$ cat config.mk
export PLATFORM = asap7
export DESIGN_NAME = exec_sequencer
export DESIGN_NICKNAME = d
export VERILOG_FILES = /design/src/rtl/exec_sequencer.sv
export SDC_FILE = /design/constraint.sdc
export NUM_CORES = 1
export LEC_CHECK = 0
export BUFFER_PORTS_ARGS = -buffer_cell BUFx4_ASAP7_75t_R
export CAP_MARGIN = 20
export CORE_MARGIN = 2
export CORE_UTILIZATION = 35
export CORNER = WC
export DETAILED_ROUTE_END_ITERATION = 10
export GPL_TIMING_DRIVEN = 1
export PLACE_DENSITY = 0.62
export REMOVE_ABC_BUFFERS = 1
export SYNTH_ARGS = -nofsm -noshare
export SYNTH_HDL_FRONTEND = slang
export SYNTH_SLANG_ARGS = --single-unit
$ cat constraint.sdc
# times in ps, capacitances in fF
create_clock -name clk -period 824 [get_ports clk]
set_clock_uncertainty 20 [all_clocks]
set_input_delay 82.4 -clock clk [delete_from_list [all_inputs] [get_ports clk]]
set_output_delay 82.4 -clock clk [all_outputs]
set_load 0.5 [all_outputs]
$ cat src/rtl/exec_sequencer.sv
// ============================================================================
// Module      : exec_sequencer
// Description : Multi-cycle LEGv8 control sequencer (IDLE/DECODE/EXEC/MEM/WB)
//               with memory wait timeout and sticky error reporting.
// Revision    : 1.0 - initial release
// ============================================================================
`default_nettype none

module exec_sequencer #(
    parameter int MEM_TIMEOUT = 15
) (
    input  logic        clk,
    input  logic        rst_n,
    input  logic        instr_valid,
    output logic        instr_ready,
    input  logic [10:0] opcode,
    input  logic        zero,
    input  logic        mem_ready,
    output logic [1:0]  alu_op,
    output logic        alu_src,
    output logic        mem_read,
    output logic        mem_write,
    output logic        reg_write,
    output logic        mem_to_reg,
    output logic        pc_write,
    output logic        pc_src,
    output logic        done,
    output logic [1:0]  err
);

    localparam logic [1:0] c_ALUOP_DTYPE = 2'b00;
    localparam logic [1:0] c_ALUOP_CBZ   = 2'b01;
    localparam logic [1:0] c_ALUOP_RTYPE = 2'b10;
    localparam logic [1:0] c_ALUOP_B     = 2'b11;
    localparam logic [3:0] c_TIMEOUT     = 4'(MEM_TIMEOUT);
    localparam logic [1:0] c_ERR_ILLEGAL = 2'b01;
    localparam logic [1:0] c_ERR_MEMTO   = 2'b10;

    typedef enum logic [2:0] {
        S_IDLE   = 3'd0,
        S_DECODE = 3'd1,
        S_EXEC   = 3'd2,
        S_MEM    = 3'd3,
        S_WB     = 3'd4
    } state_t;

    typedef enum logic [2:0] {
        K_R   = 3'd0,
        K_LD  = 3'd1,
        K_ST  = 3'd2,
        K_CBZ = 3'd3,
        K_B   = 3'd4,
        K_ILL = 3'd5
    } kind_t;

    state_t      r_state;
    state_t      w_next;
    logic [10:0] r_opcode;
    logic [1:0]  r_alu_op;
    logic        r_alu_src;
    logic [1:0]  r_err;
    logic [3:0]  r_cnt;
    kind_t       w_kind;
    logic [1:0]  w_dec_alu_op;
    logic        w_dec_alu_src;
    logic        w_timeout;

    assign instr_ready = rst_n && (r_state == S_IDLE);
    assign err         = r_err;
    assign w_timeout   = (r_cnt == c_TIMEOUT);

    // Classify the latched opcode and derive the ALU controls it implies.
    always_comb begin
        w_kind        = K_ILL;
        w_dec_alu_op  = r_alu_op;
        w_dec_alu_src = r_alu_src;
        casez (r_opcode)
            11'b10001011000,
            11'b11001011000,
            11'b10001010000,
            11'b10101010000: begin
                w_kind        = K_R;
                w_dec_alu_op  = c_ALUOP_RTYPE;
                w_dec_alu_src = 1'b0;
            end
            11'b11111000010: begin
                w_kind        = K_LD;
                w_dec_alu_op  = c_ALUOP_DTYPE;
                w_dec_alu_src = 1'b1;
            end
            11'b11111000000: begin
                w_kind        = K_ST;
                w_dec_alu_op  = c_ALUOP_DTYPE;
                w_dec_alu_src = 1'b1;
            end
            11'b10110100???: begin
                w_kind        = K_CBZ;
                w_dec_alu_op  = c_ALUOP_CBZ;
                w_dec_alu_src = 1'b0;
            end
            11'b000101?????: begin
                w_kind        = K_B;
                w_dec_alu_op  = c_ALUOP_B;
                w_dec_alu_src = 1'b0;
            end
            default: w_kind = K_ILL;
        endcase
    end

    // Next-state and control strobes; ALU controls come live from DECODE,
    // then from the held copy for the rest of the instruction and in IDLE.
    always_comb begin
        w_next     = r_state;
        alu_op     = r_alu_op;
        alu_src    = r_alu_src;
        mem_read   = 1'b0;
        mem_write  = 1'b0;
        reg_write  = 1'b0;
        mem_to_reg = 1'b0;
        pc_write   = 1'b0;
        pc_src     = 1'b0;
        done       = 1'b0;
        case (r_state)
            S_IDLE: begin
                if (instr_valid) w_next = S_DECODE;
            end
            S_DECODE: begin
                alu_op  = w_dec_alu_op;
                alu_src = w_dec_alu_src;
                if (w_kind == K_ILL) begin
                    done     = 1'b1;
                    pc_write = 1'b1;
                    w_next   = S_IDLE;
                end else begin
                    w_next = S_EXEC;
                end
            end
            S_EXEC: begin
                case (w_kind)
                    K_R:        w_next = S_WB;
                    K_LD, K_ST: w_next = S_MEM;
                    K_CBZ: begin
                        done     = 1'b1;
                        pc_write = 1'b1;
                        pc_src   = zero;
                        w_next   = S_IDLE;
                    end
                    K_B: begin
                        done     = 1'b1;
                        pc_write = 1'b1;
                        pc_src   = 1'b1;
                        w_next   = S_IDLE;
                    end
                    default: w_next = S_IDLE;
                endcase
            end
            S_MEM: begin
                if (w_timeout) begin
                    // Give up on the access: strobes drop, instruction retires.
                    done     = 1'b1;
                    pc_write = 1'b1;
                    w_next   = S_IDLE;
                end else begin
                    mem_read  = (w_kind == K_LD);
                    mem_write = (w_kind == K_ST);
                    if (mem_ready) begin
                        if (w_kind == K_LD) begin
                            w_next = S_WB;
                        end else begin
                            done     = 1'b1;
                            pc_write = 1'b1;
                            w_next   = S_IDLE;
                        end
                    end
                end
            end
            S_WB: begin
                reg_write  = 1'b1;
                mem_to_reg = (w_kind == K_LD);
                pc_write   = 1'b1;
                done       = 1'b1;
                w_next     = S_IDLE;
            end
            default: w_next = S_IDLE;
        endcase
    end

    // State register, opcode latch, held ALU controls, error and wait counter.
    always_ff @(posedge clk or negedge rst_n) begin
        if (!rst_n) begin
            r_state   <= S_IDLE;
            r_opcode  <= 11'd0;
            r_alu_op  <= 2'b00;
            r_alu_src <= 1'b0;
            r_err     <= 2'b00;
            r_cnt     <= 4'd0;
        end else begin
            r_state <= w_next;
            if (r_state == S_IDLE && instr_valid) begin
                r_opcode <= opcode;
                r_err    <= 2'b00;
            end
            if (r_state == S_DECODE) begin
                if (w_kind == K_ILL) begin
                    r_err <= c_ERR_ILLEGAL;
                end else begin
                    r_alu_op  <= w_dec_alu_op;
                    r_alu_src <= w_dec_alu_src;
                end
            end
            // Counter stays clear outside MEM, so each MEM visit starts at 0.
            if (r_state == S_MEM) begin
                if (w_timeout) begin
                    r_err <= c_ERR_MEMTO;
                end else if (!mem_ready) begin
                    r_cnt <= r_cnt + 4'd1;
                end
            end else begin
                r_cnt <= 4'd0;
            end
        end
    end

endmodule

`default_nettype wire

* Word-level counts from Yosys, hierarchy flattened
Cells that the tools add are included.
Cells by class: shift operators 0, multiplexer cells 34, multiply operators 0, bitwise gates (word level) 1, div/mod/pow operators 0, reductions and logical operators 12, magnitude comparators 0, add/sub/neg operators 1, eq/ne operators 22
Operator list (number):
- $eq 11x11->1 const B | 6
- $pmux 3 s5 | 1
- $mux 2 | 7
- $mux 1 | 13
- $eq 3x2->1 const B | 4
- $mux 3 | 4
- $mux 4 | 3
- $pmux 3 s4 | 1
- $eq 3x3->1 const B | 3
- $eq 8x8->1 const B | 1
- $pmux 2 s4 | 1
- $eq 3x1->1 const B | 2
- $eq 6x3->1 const B | 1
- $logic_not 3->1 | 2
- $ne 2x2->1 const B | 3
- $pmux 3 s2 | 1
- $reduce_and 2->1 | 3
- $reduce_or 2->1 | 3
- $reduce_or 6->1 | 1
- $add 4x1->4 const B | 1
- $eq 4x4->1 const B | 1
- $pmux 1 s2 | 2
- $pmux 1 s4 | 1
- $reduce_or 4->1 | 1
- 3 further kinds | 4
Word-level totals: register bits 23, memories 0, bits in writable memories 0, ROM bits 0, word-level logic and storage cells 76, latch bits 0

* Depth between registers and ports, before layout
Gate-level depths: netlist of run 1.
word-level depth 8, depth in mapped cells 6, gate-level depth less buffers 5

* Worst setup path after synthesis of run 1
Ideal clock, no wire load.
path type reg-to-output, from reg r_opcode[8], to out pc_write, cell stages (with the launch flop) 7, required time 721.6 ps, path buffers 1, setup slack 376.1 ps, arrival 345.5 ps, cells stage by stage DFFASRHQNx1 -> INVx1 -> AND5x1 -> OA21x2 -> NOR3x1 -> AO211x2 -> BUFx2
On the way: longest elaborated chain between the ends 8, elaborated cells on any way between the ends 21
RTL lines:
- from (decl) | RTL line 58 | logic [10:0] r_opcode;
- from (signal assigned) | RTL line 200 | r_opcode <= opcode;
- $eq 11x11->1 | RTL line 77 | casez (r_opcode)
- $reduce_or 4->1 | RTL line 77
- $pmux 3 s5 (*) | RTL line 77
- $eq 3x1->1 | RTL line 167 | if (w_kind == K_LD) begin
- $mux 1 (3 in a row)
- $pmux 1 s4 (*)
- to (decl) | RTL line 25 | output logic pc_write,
Mark *: on every way between the ends. The rest lies on a longest branch, timed or not.

* Worst setup path after layout of run 1
from reg r_opcode[8], to out done
On the way: longest elaborated chain between the ends 8, elaborated cells on any way between the ends 21
RTL lines:
- $eq 11x11->1 | RTL line 77
- $reduce_or 4->1 | RTL line 77
- $pmux 3 s5 (*) | RTL line 77
- $eq 3x1->1 | RTL line 167
- $mux 1 | RTL line 167
- $mux 1 | RTL line 166 | if (mem_ready) begin
- $mux 1 | RTL line 158 | if (w_timeout) begin
- $pmux 1 s4 (*) | RTL line 123 | case (r_state)
- to (decl) | RTL line 27 | output logic done,
Marks and branches as above.

==> flow_metrics.py, run 1 <==
metrics = {
    "run_status": {
        "status": "finished, final reports clean",
    },
    "routing": {
        "drc": 0,
        "vias": 1372,
        "ant_nets": 0,
        "wl_per_cell_um": 1.62,
        "routed_wl_um": 386,
        "drt-initial-drc-count": 28,
        "drt_pre_antenna_iters": 2,
        "viasPerCell": 5.74,
    },
    "global_routing": {
        "grt_max_degree": 25,
        "grt_pass1_wl_um": 630,
        "grt_overflow": 0,
        "grt.total_usage_pct": 3.77,
        "grt_pass1_vias": 1332,
    },
    "pwr": {
        "ir_drop_v": 0.000886,
        "p_clk_share_pct": 14.9,
        "p_leak_nw": 254,
        "p_seq_share_pct": 43.1,
        "p_per_area_nw_per_um2": 4150,
        "combPwrFrac_pct": 42.0,
        "power_switching_uw": 37.1,
        "power_uw": 101,
        "p_int_uw": 64.1,
        "netSwitchingFraction_pct": 36.5,
    },
    "clock_network": {
        "cts-resized-gates": 0,
        "cts_tree": "done",
        "clk_pin_slew_ps": 63,
        "numCtsBuffers": 3,
        "clk_path_buf_depth": 2,
        "cts-root-buf": "BUFx2",
        "insertion_delay_ps": 73,
        "htreeDepth": 1,
        "cts_num_sinks": 23,
    },
    "cells_and_area": {
        "drive_gt1_share_pct": 29.9,
        "insertedDiodeCount": 0,
        "syn2layout_area_growth_pct": 27.7,
        "final_core_util_pct": 47.5,
        "ff_latch_area_um2": 8.72,
        "layout_commonest_cell": "BUFx4",
        "fill_cells": 281,
        "final_cell_mix": "BUFx4 (28), DFFASRHQNx1 (23), TIEHIx1 (23)",
        "multi_input_area_um2": 9.05,
        "nNetsFinal": 204,
    },
    "floorplan": {
        "coreArea_um2": 51.6,
        "initial_core_util_pct": 37.2,
        "dieHeight_um": 11.4,
        "io_pins": 29,
        "fp.dieArea_um2": 130,
        "rows": 26,
        "fp.dieW_um": 11.4,
    },
    "timing": {
        "hold_violations": 0,
        "worst_hold_slack_ps": 10.1,
        "rsz0062_at_grt": "no",
        "drv_slew": 0,
        "relSlewSlack_pct": 49.8,
        "max_slew.worst_pin.slew_ps": 161,
        "timing.final.crit_share_pct": 69.0,
        "layout_min_cycle_time_ps": 569,
        "fmax_mhz": 1760,
        "tns_ps": 0,
        "setup_viol": 0,
    },
    "placed_design": {
        "place_hpwl_um": 311,
        "gp_congestion": 0.561,
        "io_buffers": 28,
    },
    "worst_hold_path": {
        "hold_class": "input pin to async pin",
    },
    "synth": {
        "ys_seq_area_share_pct": 45.5,
        "syn_avg_cell_area_um2": 0.138,
        "synth_flop_cell": "DFFASRHQNx1",
        "syn-cell-area_um2": 19.2,
        "yosysWarnings": 1,
        "synthDistinctLibCells": 28,
        "synth_compound_gate_area_share_pct": 20.9,
        "synth_fa_ha_area_share_pct": 0,
        "synthXorXnorAreaFrac_pct": 0,
        "syn_inst": 139,
        "synthSimpleGateAreaFrac_pct": 26.3,
        "async_flop_share_pct": 100,
        "synth_comb_area_leader": "simple AND/OR/NAND/NOR gates",
        "synth_seq_cells": 23,
    },
    "critical_path": {
        "crit_path_start_kind": "flop",
        "path_class": "flop to primary output",
        "slowest_delay_ps": 116,
        "required_ps": 722,
        "critical_path.slowest_cell": "DFFASRHQNx1",
        "worstPathMaxFanout": 5,
        "cp.arrival_ps": 466,
        "path_cells": "INVx1 > AND5x1 > OA21x2 > NOR3x1 > AO211x2 > BUFx4",
        "end_kind": "primary output",
    },
    "job": {
        "maxCapViolCount": 0,
    },
}
## metal layers
metal	wire length, um	vias up	global-route usage [%]
M5	13	0	1.17
M6	0	0	0
M1	-	552	-
M4	37	14	2.00
M3	179	66	7.06
M2	156	740	8.15
M7	0	-	0
## power groups by stage
stage	clock, mW	sequential, mW	combinational [mW]
after global routing	0.0160	0.0445	0.0454
after CTS	0.0154	0.0439	0.0429
final	0.0151	0.0437	0.0426
after global placement	0	0.0443	0.0423
after detailed placement	0	0.0446	0.0427
after floorplan	0	0.0429	0.0324
## worst paths after layout
check	from	slack [ps]	cells after the start	end
worst min-delay path	rst_n	10	2	r_cnt[1]
worst max-delay path	r_opcode[8]	255	6	done
worst max register to register	r_opcode[10]	429	5	err[0]
min in group clk	opcode[9]	18	2	r_opcode[9]
max in group asynchronous	rst_n	737	2	r_alu_op[1]
worst min register to register	r_cnt[3]	62	1	r_cnt[3]
## synth_stat cells, types with 2 or more instances
cell type / n / share of area [%]
AO22x1: 2 / 1.4
AND4x1: 6 / 3.2
NAND2x1: 5 / 2.3
OR3x1: 4 / 1.8
INVx1: 17 / 3.9
OR2x2: 2 / 0.91
OAI21x1: 5 / 3.0
OA21x2: 8 / 4.3
AND3x1: 6 / 2.7
NOR2x1: 16 / 7.3
BUFx2: 7 / 2.7
OA211x2: 4 / 2.4
OR4x1: 4 / 2.1
AO21x1: 13 / 5.9
AND2x2: 3 / 1.4
DFFASRHQNx1: 23 / 46
AND5x1: 3 / 1.8
## through the flow
step	worst slack, ps	cell area [um^2]	cells
2_1_floorplan	403	19.5	153
3_3_place_gp	353	24.0	234
3_5_place_dp	348	24.0	234
4_1_cts	253	24.5	239
5_1_grt	238	24.5	239
6_report	255	24.5	239
## layout make-up
cell class	instances	area share, %
multi-input cells	90	37.0
flip-flops and latches	23	35.6
repair buffers	30	12.3
well taps	52	6.20
tie cells	23	4.11
inverters	17	3.04
clock buffers	4	1.73
## critical path: cells and delay by family, from the launching register on
| family | cells | cell delay (ps) |
|---|---|---|
| buffers and inverters | 2 | 69 |
| AOI/OAI and AO/OA | 2 | 92 |
| and+or+nand+nor | 2 | 115 |
| DFF | 1 | 116 |
## cell families (layout without fill, tap and decap cells)
kind of cell | count (synthesis) | count (layout)
simple gates | 53 | 53
buf+inv | 25 | 51
other cells | 1 | 23
flops | 23 | 23
compound gates | 37 | 37
## state kept, by name, indices dropped and copies added (netlist names)
signal,count
r_opcode,11
r_cnt,4
r_state,3
err,2
r_alu_op,2
r_alu_src,1
## timing repair
item / in CTS / in global routing
hold buffers: 1 / 0
endpoints found under the hold margin: 23 / 0
setup buffers: 0 / 0
(Power assumes the default switching activity.)
==> run 2, diff against run 1 <==
Settings changed: PLACE_DENSITY 0.62 to 0.64.
Clock period 824 ps to 520 ps, I/O delays scaled along.
==> run 2 against run 1 <==
Sequential share of layout area shrank 3.4 points. Register-to-register slack worse by 320 ps. First-iteration DRC count is 110% higher. Critical path type unchanged. Largest power group is now combinational cells.
==> flow_metrics.py, run 2 (same netlist as run 1, synthesis figures left out) <==
metrics = {
    "clock_network": {
        "cts_tree": "done",
        "insertion_delay_ps": 74,
        "clk_pin_slew_ps": 64,
        "clk_path_buf_depth": 2,
        "htreeDepth": 1,
        "numCtsBuffers": 3,
        "cts-root-buf": "BUFx2",
        "cts_num_sinks": 23,
    },
    "job": {
        "maxCapViolCount": 0,
    },
    "timing": {
        "timing.final.crit_share_pct": 98.9,
        "rsz0062_at_grt": "yes",
        "setup_viol": 0,
        "max_slew.worst_pin.slew_ps": 154,
        "relSlewSlack_pct": 51.7,
        "layout_min_cycle_time_ps": 514,
        "hold_violations": 0,
        "tns_ps": 0,
        "fmax_mhz": 1940,
        "fin_ws_ps": 5.64,
        "worst_hold_slack_ps": 4.22,
        "drv_slew": 0,
    },
    "pwr": {
        "p_leak_nw": 294,
        "combPwrFrac_pct": 49.0,
        "p_int_uw": 112,
        "netSwitchingFraction_pct": 37.0,
        "power_switching_uw": 66.0,
        "p_clk_share_pct": 13.4,
        "ir_drop_v": 0.00158,
        "p_seq_share_pct": 37.6,
        "p_per_area_nw_per_um2": 6600,
        "power_uw": 179,
    },
    "routing": {
        "viasPerCell": 5.87,
        "routed-wl-m4_um": 43,
        "ant_nets": 0,
        "routed_wl_um": 438,
        "wl_m3_um": 215,
        "drt_pre_antenna_iters": 4,
        "drc": 0,
        "wl_per_cell_um": 1.64,
        "drt-initial-drc-count": 59,
        "wl_m2_um": 165,
        "vias": 1566,
    },
    "critical_path": {
        "path_cells": "AND2x2 > AND5x2 > OR4x1 > NOR3x1 > AO211x2 > BUFx4f",
        "reg2reg_depth": 6,
        "critPathLaunch": "r_opcode[8]",
        "cp.arrival_ps": 442,
        "path_buf_inv": 1,
        "critical-path-top-delay-family": "simple AND/OR/NAND/NOR gates",
        "slowest_delay_ps": 117,
        "r2r_start": "r_opcode[8]",
        "critical_path.slowest_cell": "DFFASRHQNx1",
        "path_class": "flop to primary output",
        "reg2reg_to": "err[0]",
        "crit_path_start_kind": "flop",
        "r2r_setup_slack_ps": 111,
        "crit_cells": 6,
        "end_kind": "primary output",
        "required_ps": 448,
        "critPathCapture": "pc_write",
        "worstPathMaxFanout": 4,
    },
    "global_routing": {
        "grt_pass1_wl_um": 677,
        "grt_pass1_vias": 1478,
        "grt.total_usage_pct": 4.08,
        "grt_overflow": 0,
        "grt_max_degree": 24,
    },
    "floorplan": {
        "rows": 26,
        "coreArea_um2": 51.6,
        "initial_core_util_pct": 37.2,
        "io_pins": 29,
        "dieHeight_um": 11.4,
        "fp.dieW_um": 11.4,
        "fp.dieArea_um2": 130,
    },
    "cells_and_area": {
        "nNetsFinal": 232,
        "final_cell_mix": "BUFx2 (30), BUFx4 (24), DFFASRHQNx1 (23), TIEHIx1 (23)",
        "syn2layout_area_growth_pct": 41.1,
        "largest_reg_flops": 11,
        "final_cell_area_um2": 27.0,
        "largest-register": "r_opcode",
        "stdcell_count": 267,
        "insertedDiodeCount": 0,
        "fill_cells": 272,
        "biggestRegsByFlops": "r_opcode (11), r_cnt (4), r_state (3)",
        "final_core_util_pct": 52.4,
        "drive_gt1_share_pct": 40.5,
        "layout_commonest_cell": "BUFx2",
    },
    "placed_design": {
        "place_ws_ps": 73.6,
        "io_buffers": 28,
        "numPlacedInstances": 234,
        "gp_congestion": 0.557,
        "placed_cell_area_um2": 24.0,
        "place_hpwl_um": 325,
    },
    "worst_hold_path": {
        "hold_class": "input pin to flop",
    },
    "run_status": {
        "status": "finished, final reports clean",
    },
}
run 2: layout make-up:
cell class              count  area (um^2)  share of cell area (%)
multi-input cells          90         9.46                    35.0
flip-flops and latches     23         8.72                    32.3
repair buffers             58         5.15                    19.0
well taps                  52         1.52                    5.61
tie cells                  23         1.01                    3.72
inverters                  17        0.758                    2.80
clock buffers               4        0.423                    1.56
run 2: worst min-delay path by stage:
stage	slack, ps	cells past startpoint	from	endpoint
after floorplan	4	0	rst_n	err[0]
after global placement	54	1	rst_n	r_cnt[0]
after detailed placement	55	1	rst_n	r_cnt[0]
after CTS	4	4	opcode[0]	r_opcode[0]
after global routing	2	4	opcode[0]	r_opcode[0]
final	4	4	opcode[0]	r_opcode[0]
run 2: repair_timing:
action                     CTS  global route
setup buffers                9             7
gates resized for setup      1             7
pin swaps                    1            11
hold endpoints to repair    34             0
hold buffers                13             0
setup endpoints to repair    5             5
run 2: power by group through the flow:
stage                     combinational (mW)  sequential [mW]  clock (mW)
after floorplan                       0.0512           0.0680           0
after global placement                0.0670           0.0702           0
after detailed placement              0.0678           0.0709           0
after CTS                             0.0824           0.0668      0.0244
after global routing                  0.0920           0.0680      0.0254
final                                 0.0875           0.0670      0.0240
run 2: layer usage:
| layer | GRT usage, % | part of all wire (%) | vias up |
|---|---|---|---|
| M1 | - | - | 608 |
| M2 | 8.57 | 38 | 838 |
| M3 | 8.12 | 49 | 105 |
| M4 | 1.81 | 9.8 | 15 |
| M5 | 1.30 | 3.0 | 0 |
| M6 | 0 | 0 | 0 |
| M7 | 0 | 0 | - |
run 2: worst min-delay path, delay by kind of cell:
kind                   cells  cell delay [ps]
buffers and inverters      2               47
AOI/OAI and AO/OA          1               23
and+or+nand+nor            1               12
==> run 3, diff against run 2 <==
Settings changed: CTS_CLUSTER_SIZE set to 12, PLACE_DENSITY 0.64 to 0.62.
Clock period 520 ps to 565 ps, I/O delays scaled along.
==> run 3 against run 2 <==
Sequential power shrank 4.9%. Global-route usage shrank 0.22 points. Setup slack gained 14 ps. Die area is the same. First-iteration DRC count shrank 63%. Critical endpoint is now done. Utilization shrank 3.3 points. Register-to-register slack gained 55 ps. Largest cell class unchanged. Sequential cell count is the same.
==> flow_metrics.py, run 3 (same netlist as run 1, synthesis figures left out) <==
metrics = {
    "clock_network": {
        "clk_pin_slew_ps": 66,
        "clk_path_buf_depth": 2,
        "numCtsBuffers": 3,
        "cts-resized-gates": 0,
        "cts_tree": "done",
        "cts_num_sinks": 23,
        "htreeDepth": 1,
        "insertion_delay_ps": 74,
        "cts-root-buf": "BUFx2",
    },
    "pwr": {
        "power_uw": 149,
        "p_per_area_nw_per_um2": 5870,
        "ir_drop_v": 0.00137,
        "p_leak_nw": 265,
    },
    "job": {
        "maxCapViolCount": 0,
    },
    "global_routing": {
        "grt_overflow": 0,
        "grt_pass1_vias": 1354,
        "grt.total_usage_pct": 3.86,
        "grt_pass1_wl_um": 646,
        "grt_max_degree": 25,
    },
    "routing": {
        "vias": 1451,
        "ant_nets": 0,
        "wl_m2_um": 158,
        "drc": 0,
        "wl_per_cell_um": 1.55,
        "viasPerCell": 5.78,
        "routed_wl_um": 390,
        "wl_m3_um": 185,
        "drt-initial-drc-count": 22,
        "drt_pre_antenna_iters": 3,
        "routed-wl-m4_um": 33,
    },
    "floorplan": {
        "fp.dieW_um": 11.4,
        "dieHeight_um": 11.4,
        "coreArea_um2": 51.6,
        "rows": 26,
        "fp.dieArea_um2": 130,
        "io_pins": 29,
        "initial_core_util_pct": 37.2,
    },
    "cells_and_area": {
        "biggestRegsByFlops": "r_opcode (11), r_cnt (4), r_state (3)",
        "syn2layout_area_growth_pct": 32.3,
        "final_cell_mix": "BUFx4 (28), DFFASRHQNx1 (23), TIEHIx1 (23)",
        "insertedDiodeCount": 0,
        "nNetsFinal": 216,
        "drive_gt1_share_pct": 34.2,
        "largest-register": "r_opcode",
        "largest_reg_flops": 11,
        "layout_commonest_cell": "BUFx4",
    },
    "critical_path": {
        "path_class": "flop to primary output",
        "end_kind": "primary output",
        "crit_path_start_kind": "flop",
        "required_ps": 489,
        "slowest_delay_ps": 122,
        "path_cells": "INVx1 > AND4x1 > AND3x2 > NOR3x1 > AO211x2 > BUFx4",
        "path_buf_inv": 2,
        "critical_path.slowest_cell": "DFFASRHQNx1",
        "worstPathMaxFanout": 5,
        "cp.arrival_ps": 469,
        "critical-path-top-delay-family": "simple AND/OR/NAND/NOR gates",
    },
    "timing": {
        "hold_violations": 0,
        "setup_viol": 0,
        "fmax_mhz": 1830,
        "max_slew.worst_pin.slew_ps": 164,
        "drv_slew": 0,
        "relSlewSlack_pct": 48.6,
        "tns_ps": 0,
        "rsz0062_at_grt": "no",
        "timing.final.crit_share_pct": 96.6,
        "layout_min_cycle_time_ps": 546,
    },
    "placed_design": {
        "io_buffers": 28,
        "place_hpwl_um": 315,
        "gp_congestion": 0.569,
    },
    "run_status": {
        "status": "finished, final reports clean",
    },
    "worst_hold_path": {
        "hold_class": "input pin to flop",
    },
}
[run 3: changes by cell type in the layout (fill, tap and decap cells not counted), moves of 2 or more]
cell / change
BUFx3: -3
AND5x1: +2
BUFx4f: -4
BUFx2: -13
BUFx4: +4
AND5x2: -2
[run 3: metal layers]
| metal | vias to the layer above | GRT usage, % | part of all wire (%) |
|---|---|---|---|
| M1 | 576 | - | - |
| M2 | 784 | 8.36 | 41 |
| M3 | 75 | 7.59 | 47 |
| M4 | 16 | 1.71 | 8.5 |
| M5 | 0 | 1.04 | 3.1 |
| M6 | 0 | 0 | 0 |
| M7 | - | 0 | 0 |
[run 3: layout make-up]
| type | count | area, um^2 |
|---|---|---|
| Fill cell | 288 | 26.2 |
| Multi-Input combinational cell | 90 | 9.05 |
| Sequential cell | 23 | 8.72 |
| Timing Repair Buffer | 42 | 3.88 |
| Tap cell | 52 | 1.52 |
| Tie cell | 23 | 1.01 |
| Inverter | 17 | 0.744 |
| Clock buffer | 4 | 0.423 |
[run 3: worst reg2reg max path, stage delays in order, from the launching register on]
cell and delay, ps:
DFFASRHQNx1 122, INVx1 28, AND4x1 64, AND3x2 63, OA21x2 48, OR3x2 28
[run 3: timing repair]
action	CTS	global route
setup buffers	0	0
endpoints found under the hold margin	34	0
hold buffers	13	0
[run 3: final timing paths]
check | startpoint | to | slack, ps | depth (start not counted)
max | r_opcode[6] | done | 19 | 6
max reg2reg | r_opcode[6] | r_state[1] | 166 | 5
min | opcode[0] | r_opcode[0] | 10 | 4
max in group asynchronous | rst_n | r_opcode[7] | 448 | 3
min in group asynchronous | rst_n | r_cnt[0] | 30 | 3
min reg2reg | r_cnt[3] | r_cnt[3] | 62 | 1
[run 3: power breakdown]
part / internal (mW) / switching [mW] / leakage (nW) / total (mW)
combinational: 0.0347 / 0.0282 / 208 / 0.0631
sequential: 0.0495 / 0.0141 / 50.8 / 0.0637
clock: 0.0101 / 0.0118 / 7.07 / 0.0219
[run 3: per-stage QoR]
stage          worst slack, ps  cells  area (um^2)  utilization [%]  hold WS (ps)
6_report                  19.2    251         25.3             49.2          10.3
5_1_grt                   3.20    251         25.3             49.2          6.17
4_1_cts                   17.8    251         25.3             49.2          8.03
3_5_place_dp               115    234         24.0             46.5          59.5
3_3_place_gp               122    234         24.0             46.5          59.2
2_1_floorplan              162    153         19.5                -          8.25
